<file path="src/rtl/vga_main.sv">
// -----------------------------------------------------------------------------
// vga_main -- 640x480@60 Hz VGA test-pattern generator.
//
// Free-running horizontal (x) and vertical (y) pixel counters produce
// registered, negative-polarity hsync/vsync and 1-bit-per-channel RGB.
// Eight vertical colour bars (white on the left, black on the right) fill the
// visible area; everything outside the visible area is black.
//
// Ports
//   _i_clk    in   1  pixel clock (25.175/25 MHz), rising edge only
//   _i_rst    in   1  synchronous, active-high reset
//   __output  out  5  {hsync, vsync, r, g, b}; bit4 = hsync, bit0 = b
//
// Build option
//   VGA_CHECKER_EN  when defined, visible RGB is XORed with {3{x[5]^y[5]}},
//                   overlaying a 32x32 inverting checkerboard on the bars.
//                   Sync timing is identical in both builds.
//
// Timing parameters default to the 640x480@60 mode; they exist so the same
// logic can be exercised with a shrunken raster.
// -----------------------------------------------------------------------------
module vga_main #(
  parameter int H_VISIBLE = 640,
  parameter int H_FRONT   = 16,
  parameter int H_SYNC    = 96,
  parameter int H_BACK    = 48,
  parameter int V_VISIBLE = 480,
  parameter int V_FRONT   = 10,
  parameter int V_SYNC    = 2,
  parameter int V_BACK    = 33,
  parameter int BAR_WIDTH = 80
) (
  input  logic       _i_clk,
  input  logic       _i_rst,
  output logic [4:0] __output
);

  localparam int H_TOTAL = H_VISIBLE + H_FRONT + H_SYNC + H_BACK;
  localparam int V_TOTAL = V_VISIBLE + V_FRONT + V_SYNC + V_BACK;

  localparam logic [9:0] H_LAST   = 10'(H_TOTAL - 1);
  localparam logic [9:0] V_LAST   = 10'(V_TOTAL - 1);
  localparam logic [9:0] H_VIS    = 10'(H_VISIBLE);
  localparam logic [9:0] V_VIS    = 10'(V_VISIBLE);
  localparam logic [9:0] HS_FIRST = 10'(H_VISIBLE + H_FRONT);
  localparam logic [9:0] HS_LAST  = 10'(H_VISIBLE + H_FRONT + H_SYNC - 1);
  localparam logic [9:0] VS_FIRST = 10'(V_VISIBLE + V_FRONT);
  localparam logic [9:0] VS_LAST  = 10'(V_VISIBLE + V_FRONT + V_SYNC - 1);
  localparam logic [6:0] BAR_LAST = 7'(BAR_WIDTH - 1);

  localparam logic [4:0] OUT_RESET = 5'b11000;

  logic [9:0] x_q, x_d;
  logic [9:0] y_q, y_d;
  logic [2:0] bar_q, bar_d;
  logic [6:0] bar_px_q, bar_px_d;
  logic [4:0] out_q, out_d;

  logic       x_wrap_s;
  logic       hsync_s;
  logic       vsync_s;
  logic       visible_s;
  logic [2:0] bars_s;
  logic [2:0] pattern_s;
  logic [2:0] rgb_s;

  // Raster counters: x wraps at the end of a line, y advances on that same edge.
  always_comb begin
    x_wrap_s = (x_q == H_LAST);
    if (x_wrap_s) begin
      x_d = 10'd0;
      if (y_q == V_LAST) begin
        y_d = 10'd0;
      end else begin
        y_d = y_q + 10'd1;
      end
    end else begin
      x_d = x_q + 10'd1;
      y_d = y_q;
    end
  end

  // Bar index tracks x / BAR_WIDTH without a divider; both counters restart
  // whenever the next x is 0 so that bar = 0 while x = 0.
  always_comb begin
    if (x_wrap_s) begin
      bar_d    = 3'd0;
      bar_px_d = 7'd0;
    end else if (bar_px_q == BAR_LAST) begin
      bar_d    = bar_q + 3'd1;
      bar_px_d = 7'd0;
    end else begin
      bar_d    = bar_q;
      bar_px_d = bar_px_q + 7'd1;
    end
  end

  // Output decode from the current (pre-increment) counter values.
  always_comb begin
    hsync_s   = !((x_q >= HS_FIRST) && (x_q <= HS_LAST));
    vsync_s   = !((y_q >= VS_FIRST) && (y_q <= VS_LAST));
    visible_s = (x_q < H_VIS) && (y_q < V_VIS);
    bars_s    = 3'd7 - bar_q;
`ifdef VGA_CHECKER_EN
    pattern_s = bars_s ^ {3{x_q[5] ^ y_q[5]}};
`else
    pattern_s = bars_s;
`endif
    if (visible_s) begin
      rgb_s = pattern_s;
    end else begin
      rgb_s = 3'b000;
    end
    out_d = {hsync_s, vsync_s, rgb_s};
  end

  // State and output registers; reset wins over any raster position.
  always_ff @(posedge _i_clk) begin
    if (_i_rst) begin
      x_q      <= 10'd0;
      y_q      <= 10'd0;
      bar_q    <= 3'd0;
      bar_px_q <= 7'd0;
      out_q    <= OUT_RESET;
    end else begin
      x_q      <= x_d;
      y_q      <= y_d;
      bar_q    <= bar_d;
      bar_px_q <= bar_px_d;
      out_q    <= out_d;
    end
  end

  assign __output = out_q;

endmodule

</file>
<file path="config.mk">
export PLATFORM = ihp-sg13g2
export DESIGN_NAME = vga_main
export DESIGN_NICKNAME = d
export VERILOG_FILES = /design/src/rtl/vga_main.sv
export SDC_FILE = /design/constraint.sdc
export NUM_CORES = 1
export LEC_CHECK = 0
export BUFFER_PORTS_ARGS = -buffer_cell sg13g2_buf_2
export CAP_MARGIN = 10
export CORE_UTILIZATION = 59
export DETAILED_ROUTE_END_ITERATION = 16
export HOLD_SLACK_MARGIN = 0.05
export PLACE_DENSITY_LB_ADDON = 0.2
export SLEW_MARGIN = 20
export SYNTH_ARGS = -nofsm -noshare
export SYNTH_HDL_FRONTEND = slang
export SYNTH_SLANG_ARGS = --single-unit
export TNS_END_PERCENT = 30
</file>
<file path="constraint.sdc">
create_clock -name _i_clk -period 1.4 [get_ports _i_clk]
set_clock_uncertainty 0.15 [all_clocks]
set_input_delay 0.14 -clock _i_clk [delete_from_list [all_inputs] [get_ports _i_clk]]
set_output_delay 0.14 -clock _i_clk [all_outputs]
set_load 0.03 [all_outputs]
</file>
==> flow_metrics.py, run 1 <==
metrics = {
    "timing": {
        "slew_viol_final": 0,
        "period_needed_ns": 1.30,
        "finalHoldViolations": 0,
        "drv_fanout": 0,
        "fmax_ghz": 0.769,
        "slew_headroom_pct": 89.4,
        "final-setup-viol-count": 0,
        "worstMarginPinSlew_ns": 0.265,
        "fin_crit_sh_pct": 92.9,
        "whs_ns": 0.133,
    },
    "power": {
        "total_power_uw": 1900,
        "p_per_area_mw_per_mm2": 531,
        "p_leak_uw": 0.0991,
        "peakVddDrop_uv": 5630,
    },
    "finish": {
        "seq_area_mm2": 0.00171,
        "fin_nets": 229,
        "multi_input_area_mm2": 0.00124,
        "n_antenna_cell": 0,
        "area_growth_pct": 15.9,
        "fillCellCount": 220,
        "final_util_pct": 73.1,
        "fin_cells": 230,
        "layout_common_cells": "35 x dfrbpq_1, 35 x tiehi, 27 x nor2_1",
        "drive_gt1_share_pct": 8.70,
    },
    "route": {
        "vias": 1296,
        "wl_metal2_um": 2240,
        "drc": 0,
        "avgRoutedWirePerCell_um": 18.3,
        "via_per_inst": 5.63,
        "drtPass1Iterations": 4,
        "wl_metal3_um": 1800,
        "top_layer": "Metal5",
        "routed_wl_um": 4200,
        "initialDrtViolationCount": 136,
        "metal4_length_um": 144,
        "ant_nets": 0,
    },
    "critical_path": {
        "path_cells": "nand4_1 -> buf_4 -> or4_1 -> buf_2 -> or3_1 -> a21oi_1",
        "r2r_setup_slack_ns": 0.1,
        "cp_max_fo": 8,
        "critPathLaunch": "x_q[2]",
        "cp_slowest_cell": "or4_1",
        "crit_path_end": "y_q[8]",
        "r2r_cells": 6,
        "slowest_delay_ns": 0.22,
        "cp-start-kind": "flop",
        "path_class": "reg -> reg",
        "r2r-start": "x_q[2]",
        "arrival_ns": 1.24,
        "crit_required_ns": 1.34,
        "end_kind": "flop",
        "r2r_end": "y_q[8]",
    },
    "run": {
        "maxCapViolCount": 0,
    },
    "yosys": {
        "synth_cell_type_count": 27,
        "synth_flop_cell": "dfrbpq_1",
        "ys_warn_count": 1,
        "syn_avg_cell_area_um2": 18.2,
        "synthCells": 170,
        "syn_area_mm2": 0.00309,
        "ys_ff_latch": 35,
        "yosysSeqAreaShare_pct": 55.5,
    },
    "global_routing": {
        "grt_pass1_vias": 1299,
        "grt_remaining_overflow": 0,
        "antenna_found_initial": 0,
        "grt_max_degree": 9,
        "grtUsageTotal_pct": 5.79,
        "grt_pass1_wl_um": 7160,
    },
    "floorplan": {
        "core_mm2": 0.00490,
        "ios": 7,
        "die_w_um": 107,
        "initial_core_util_pct": 63.1,
        "die-height_um": 107,
        "rows": 18,
        "nWellTaps": 0,
        "die_area_mm2": 0.0115,
    },
    "cts": {
        "clk_pin_slew_ns": 0.04,
        "clock_latency_ns": 0.22,
        "numCtsBuffers": 9,
        "cts_buffer_depth": 2,
        "cts_htree_levels": 3,
        "cts_num_sinks": 35,
        "cts_tree": "done",
        "cts-root-buf": "buf_4",
    },
    "placed_design": {
        "dp_hpwl_um": 3150,
        "placed_cells": 214,
        "io_buffers": 6,
        "gp_congestion": 0.436,
    },
    "min_path": {
        "holdCritPathClass": "reg -> reg",
    },
    "outcome": {
        "status": "complete, no violations",
    },
}
[report_power, final]
group	switching (uW)	total (uW)	internal, uW
Combinational	34.5	52.1	17.6
Clock	235	481	246
Sequential	8.34	1370	1360
Total	278	1900	1620
[per-layer routing]
layer / vias to the layer above / GRT usage, %
Metal5: - / 0
Metal4: 2 / 0
Metal3: 33 / 8.92
Metal2: 558 / 14.9
Metal1: 703 / -
[synth_stat cells (all sizes together), types with 3 or more instances]
cell type	number	area [um^2]
a21oi	6	54.4
a221oi	3	43.5
buf	7	85.3
dfrbpq	35	1710
inv	8	43.5
nand2	7	50.8
nand3	7	63.5
nand3b	4	50.8
nand4	11	120
nor2	27	196
nor2b	3	27.2
nor3	3	27.2
o21ai	12	109
or3	6	76.2
or4	4	58.1
xnor2	8	116
xor2	10	145
[what timing repair did]
action                                  in CTS  in global routing
endpoints found under the setup margin       0                 23
setup buffers                                0                  1
gates resized for setup                      0                  1
hold buffers                                 1                  0
endpoints found under the hold margin        2                  0
[registers in the layout, summed over array words and instances (netlist names)]
signal,cells
__output,5
bar_q,3
y_q,10
x_q,10
bar_px_q,7
[cell type report]
| cell class | instances | area share [%] |
|---|---|---|
| tie | 35 | 7.10 |
| sequential | 35 | 47.9 |
| clock inverter | 5 | 0.760 |
| clock buffer | 9 | 3.65 |
| inverter | 8 | 1.22 |
| multi-input combinational | 119 | 34.6 |
| timing repair buffer | 19 | 4.76 |
[per-stage QoR]
stage | instance area, um^2 | TNS [ns] | worst slack, ns
floorplan | 3340 | 0 | 0.138
global placement | 3390 | 0 | 0.0982
detailed placement | 3390 | 0 | 0.0182
CTS | 3560 | 0 | 0.00419
global route | 3580 | -0.00177 | -0.00177
finish | 3580 | 0 | 0.0994
[logic make-up after synthesis]
group           after synthesis  synth area share (%)
compound gates               21                  6.69
flops                        35                  55.5
simple gates                 80                  25.0
buf+inv                      15                  4.17
xor+xnor                     18                  8.46
other cells                   1                 0.235
[critical path, delay by kind of cell, from the launching register on]
kind,cells,cell delay (ns)
and+or+nand+nor,3,0.49
buffers and inverters,2,0.24
DFF,1,0.21
AOI/OAI and AO/OA,1,0.08
[worst min path at each step]
| stage | cells after the start | slack, ns | start | end |
|---|---|---|---|---|
| final | 1 | 0.13 | bar_q[2] | __output[2] |
| after global routing | 1 | 0.15 | bar_q[2] | __output[2] |
| after CTS | 1 | 0.13 | bar_q[2] | __output[2] |
| after detailed placement | 1 | 0.12 | bar_q[2] | __output[2] |
| after global placement | 1 | 0.11 | bar_q[2] | __output[2] |
| after floorplan | 1 | 0.09 | bar_q[2] | __output[2] |
No activity file was read; power rests on OpenSTA's default activity.
==> inputs of run 2 (changes only) <==
--- a/config.mk
+++ b/config.mk
@@ -11,6 +11,7 @@
 export DETAILED_ROUTE_END_ITERATION = 16
 export HOLD_SLACK_MARGIN = 0.05
 export PLACE_DENSITY_LB_ADDON = 0.2
+export RECOVER_POWER = 25
 export SLEW_MARGIN = 20
 export SYNTH_ARGS = -nofsm -noshare
 export SYNTH_HDL_FRONTEND = slang
==> run 2 against run 1 <==
Net effect: first-iteration DRC count up 3.7%; design area decreased by 0.30%; die area stayed put; cell count unchanged; critical endpoint unchanged; flip-flop and latch count stayed put; register-to-register slack is essentially flat; sequential share of layout area up 0.15 points; critical path depth unchanged; clock power about the same; count of clock-buffer cells in the layout unchanged; sequential power is essentially flat; highest routed layer is now Metal4.
==> flow_metrics.py, run 2 (synthesized netlist as in run 1, its figures left out) <==
metrics = {
    "route": {
        "ant_nets": 0,
        "drtPass1Iterations": 4,
        "initialDrtViolationCount": 141,
        "drc": 0,
        "via_per_inst": 5.63,
        "routed_wl_um": 4190,
        "vias": 1296,
        "avgRoutedWirePerCell_um": 18.2,
    },
    "placed_design": {
        "placed_cells": 214,
        "dp_hpwl_um": 3150,
        "io_buffers": 6,
        "gp_congestion": 0.436,
    },
    "finish": {
        "fin_nets": 229,
        "fin_cells": 230,
        "layout_common_cells": "35 x dfrbpq_1, 35 x tiehi, 27 x nor2_1",
        "n_antenna_cell": 0,
        "reg_top3": "x_q: 10 flops, y_q: 10 flops, bar_px_q: 7 flops",
        "area_growth_pct": 15.5,
        "drive_gt1_share_pct": 6.09,
    },
    "cts": {
        "cts_num_sinks": 35,
        "clk_pin_slew_ns": 0.04,
        "numCtsBuffers": 9,
        "cts_htree_levels": 3,
        "cts_tree": "done",
        "cts_buffer_depth": 2,
        "cts-root-buf": "buf_4",
        "clock_latency_ns": 0.22,
    },
    "floorplan": {
        "die_area_mm2": 0.0115,
        "rows": 18,
        "core_mm2": 0.00490,
        "ios": 7,
        "die-height_um": 107,
        "die_w_um": 107,
        "initial_core_util_pct": 63.1,
        "nWellTaps": 0,
    },
    "timing": {
        "whs_ns": 0.130,
        "final-setup-viol-count": 0,
        "finalHoldViolations": 0,
        "period_needed_ns": 1.30,
        "drv_fanout": 0,
        "fin_crit_sh_pct": 93.1,
        "slew_viol_final": 0,
        "worstMarginPinSlew_ns": 0.251,
        "slew_headroom_pct": 90.0,
        "fmax_ghz": 0.768,
    },
    "critical_path": {
        "end_kind": "flop",
        "arrival_ns": 1.25,
        "crit_required_ns": 1.34,
        "critPathLaunch": "x_q[2]",
        "cp-start-kind": "flop",
        "r2r-start": "x_q[2]",
        "path_class": "reg -> reg",
        "cp_max_fo": 8,
    },
    "run": {
        "maxCapViolCount": 0,
    },
    "global_routing": {
        "grtUsageTotal_pct": 5.79,
        "top_usage_layer": "Metal2",
        "antenna_found_initial": 0,
        "grtUsagemetal4_pct": 0,
        "metal2_usage_pct": 14.9,
        "grt_max_degree": 9,
        "grt_pass1_vias": 1299,
        "grt_remaining_overflow": 0,
        "gr-usage-metal3_pct": 8.92,
        "grt_pass1_wl_um": 7160,
    },
    "power": {
        "peakVddDrop_uv": 5620,
        "p_leak_uw": 0.0991,
        "p_per_area_mw_per_mm2": 532,
    },
    "min_path": {
        "worstHoldStart": "bar_q[2]",
        "holdCritPathClass": "reg -> reg",
    },
    "outcome": {
        "status": "complete, no violations",
    },
}
-- run 2: cell types whose count changed in the layout (fill, tap and decap cells not counted) --
cell,delta
buf_2,-6
buf_1,+6
-- run 2: repair_timing --
item / CTS / global route
hold buffers: 1 / 0
setup buffers: 0 / 1
resized for setup: 0 / 1
endpoints found under the setup margin: 0 / 23
endpoints found under the hold margin: 2 / 0
-- run 2: per-stage QoR --
step	util, %	TNS [ns]	area, um^2	total power [uW]	worst slack [ns]
after floorplan	-	0	3340	1420	0.138
final	72.9	0	3570	1900	0.0973
after global routing	72.9	-0.00177	3570	1960	-0.00177
after global placement	69.2	0	3390	1430	0.0982
after CTS	72.7	0	3560	1920	0.00419
after detailed placement	69.2	0	3390	1430	0.0182
-- run 2: critical path: stages, from the launching register on --
cell	delay (ns)
dfrbpq_1	0.22
nand4_1	0.13
buf_4	0.11
or4_1	0.22
buf_2	0.12
or3_1	0.14
a21oi_1	0.08
-- run 2: power breakdown --
group	internal, uW	total, uW	switching (uW)
Sequential	1360	1370	8.32
Combinational	16.4	51.0	34.5
Clock	246	480	234
Total	1620	1900	277
-- run 2: layer usage --
layer   part of all wire, %  wire length, um
Metal2                   54             2270
Metal3                   43             1820
Metal5                    0                0
Metal4                  2.3               98
-- run 2: cell type report --
class,count,area [um^2]
inverter,8,43.5
clock buffer,9,131
timing repair buffer,19,160
tie,35,254
sequential,35,1710
clock inverter,5,27.2
multi-input combinational,119,1240
fill,224,1330
-- run 2: path summary, 6_finish.rpt --
check | slack, ns | cells after the start | to
max | 0.1 | 6 | y_q[8]
min | 0.13 | 1 | __output[2]
max reg2reg | 0.1 | 6 | y_q[8]
min reg2reg | 0.13 | 1 | __output[2]
==> inputs of run 3 (changes only) <==
--- a/config.mk
+++ b/config.mk
@@ -7,7 +7,7 @@
 export LEC_CHECK = 0
 export BUFFER_PORTS_ARGS = -buffer_cell sg13g2_buf_2
 export CAP_MARGIN = 10
-export CORE_UTILIZATION = 59
+export CORE_UTILIZATION = 47
 export DETAILED_ROUTE_END_ITERATION = 16
 export HOLD_SLACK_MARGIN = 0.05
 export PLACE_DENSITY_LB_ADDON = 0.2
==> run 3 against run 2 <==
Net effect: hold slack got worse by 0.010 ns; cell count rose by 0.87%; clock power fell by 0.8%; register-to-register slack barely moved; via count fell by 0.46%; setup slack got worse by 0.012 ns; critical path depth did not move; design area rose by 0.31%; first-iteration DRC count fell by 18%; wire length rose by 4.2%.
==> flow_metrics.py, run 3 (synthesized netlist as in run 1, its figures left out) <==
metrics = {
    "outcome": {
        "status": "complete, no violations",
    },
    "timing": {
        "slew_headroom_pct": 90.8,
        "drv_fanout": 0,
        "whs_ns": 0.120,
        "final-setup-viol-count": 0,
        "worstMarginPinSlew_ns": 0.230,
        "finalHoldViolations": 0,
        "slew_viol_final": 0,
        "fmax_ghz": 0.761,
        "fin_crit_sh_pct": 93.9,
        "period_needed_ns": 1.31,
    },
    "cts": {
        "cts_htree_levels": 3,
        "clk_pin_slew_ns": 0.04,
        "numCtsBuffers": 9,
        "ctsResizeCount": 0,
        "cts_num_sinks": 35,
        "cts_tree": "done",
        "clock_latency_ns": 0.22,
        "cts-root-buf": "buf_4",
        "cts_buffer_depth": 2,
    },
    "route": {
        "initialDrtViolationCount": 115,
        "routed_wl_um": 4360,
        "ant_nets": 0,
        "avgRoutedWirePerCell_um": 18.8,
        "via_per_inst": 5.56,
        "vias": 1290,
        "drtPass1Iterations": 4,
        "drc": 0,
    },
    "floorplan": {
        "nWellTaps": 0,
        "rows": 21,
        "die_w_um": 116,
        "die-height_um": 116,
        "initial_core_util_pct": 48.3,
        "core_mm2": 0.00640,
        "ios": 7,
        "die_area_mm2": 0.0135,
    },
    "placed_design": {
        "gp_congestion": 0.440,
        "dp_hpwl_um": 3280,
        "placed_cells": 216,
        "io_buffers": 6,
    },
    "global_routing": {
        "metal2_usage_pct": 14.4,
        "grt_max_degree": 9,
        "gr-usage-metal3_pct": 6.94,
        "grtUsagemetal4_pct": 0,
        "top_usage_layer": "Metal2",
        "grt_pass1_vias": 1284,
        "grt_remaining_overflow": 0,
        "grt_pass1_wl_um": 7520,
        "antenna_found_initial": 0,
        "grtUsageTotal_pct": 5.09,
    },
    "critical_path": {
        "r2r_cells": 6,
        "slowest_delay_ns": 0.23,
        "cp_slowest_cell": "or4_1",
        "end_kind": "flop",
        "r2r_end": "y_q[2]",
        "r2r-start": "x_q[3]",
        "critPathLaunch": "x_q[3]",
        "crit_required_ns": 1.33,
        "cp_max_fo": 5,
        "cp-start-kind": "flop",
        "r2r_setup_slack_ns": 0.09,
        "path_class": "reg -> reg",
        "arrival_ns": 1.25,
        "crit_path_end": "y_q[2]",
        "path_cells": "nand4_1 -> buf_4 -> or4_1 -> buf_1 -> o21ai_1 -> a221oi_1",
    },
    "min_path": {
        "holdCritPathClass": "reg -> reg",
        "min_path_cells": 1,
    },
    "finish": {
        "layout_common_cells": "35 x dfrbpq_1, 35 x tiehi, 27 x nor2_1",
        "reg_top3": "x_q: 10 flops, y_q: 10 flops, bar_px_q: 7 flops",
        "drive_gt1_share_pct": 5.17,
        "fin_nets": 231,
        "area_growth_pct": 15.9,
        "n_antenna_cell": 0,
        "fin_cells": 232,
    },
    "power": {
        "p_leak_uw": 0.190,
        "p_per_area_mw_per_mm2": 529,
        "peakVddDrop_uv": 4580,
    },
    "run": {
        "maxCapViolCount": 0,
    },
}
## run 3: how the worst min path moves through the flow
stage          startpoint     endpoint  slack [ns]
2_1_floorplan    bar_q[2]  __output[2]        0.09
4_1_cts          bar_q[2]  __output[2]        0.13
5_1_grt          bar_q[2]  __output[2]        0.13
6_report         bar_q[2]  __output[2]        0.12
3_5_place_dp     bar_q[2]  __output[2]        0.11
3_3_place_gp     bar_q[2]  __output[2]        0.11
## run 3: through the flow
stage	setup TNS, ns	cell area, um^2	total power (uW)	utilization, %	setup slack [ns]
2_1_floorplan	0	3340	1420	-	0.138
3_3_place_gp	0	3400	1430	53.1	0.104
3_5_place_dp	0	3400	1430	53.1	0.0211
4_1_cts	0	3580	1920	55.9	0.00901
5_1_grt	-0.129	3580	1970	55.9	-0.0293
6_report	0	3580	1900	55.9	0.0854
## run 3: repair_timing
action	4_1_cts	5_1_grt
hold buffers	1	0
endpoints found under the hold margin	4	0
setup endpoints to repair	0	23
setup buffers	0	1
## run 3: where the power goes
group	internal (uW)	switching (uW)	total, uW
sequential	1360	8.77	1370
clock	246	230	476
combinational	15.8	35.0	50.8
## run 3: area by class of cell
cell class	instances	area [um^2]
Fill cell	348	2820
Sequential cell	35	1710
Tie cell	35	254
Inverter	8	43.5
Clock inverter	5	27.2
Timing Repair Buffer	21	171
Multi-Input combinational cell	119	1240
Clock buffer	9	131
## run 3: critical path: cells and delay by family, from the launching register on
family / cells / cell delay [ns]
AND/OR/NAND/NOR: 2 / 0.37
buffers and inverters: 2 / 0.25
flip-flops: 1 / 0.21
AO/OA/AOI/OAI: 2 / 0.20
## run 3: layer usage
metal | routed length [um] | vias up
Metal1 | - | 704
Metal3 | 1690 | 24
Metal2 | 2560 | 562
Metal5 | 0 | -
Metal4 | 112 | 0
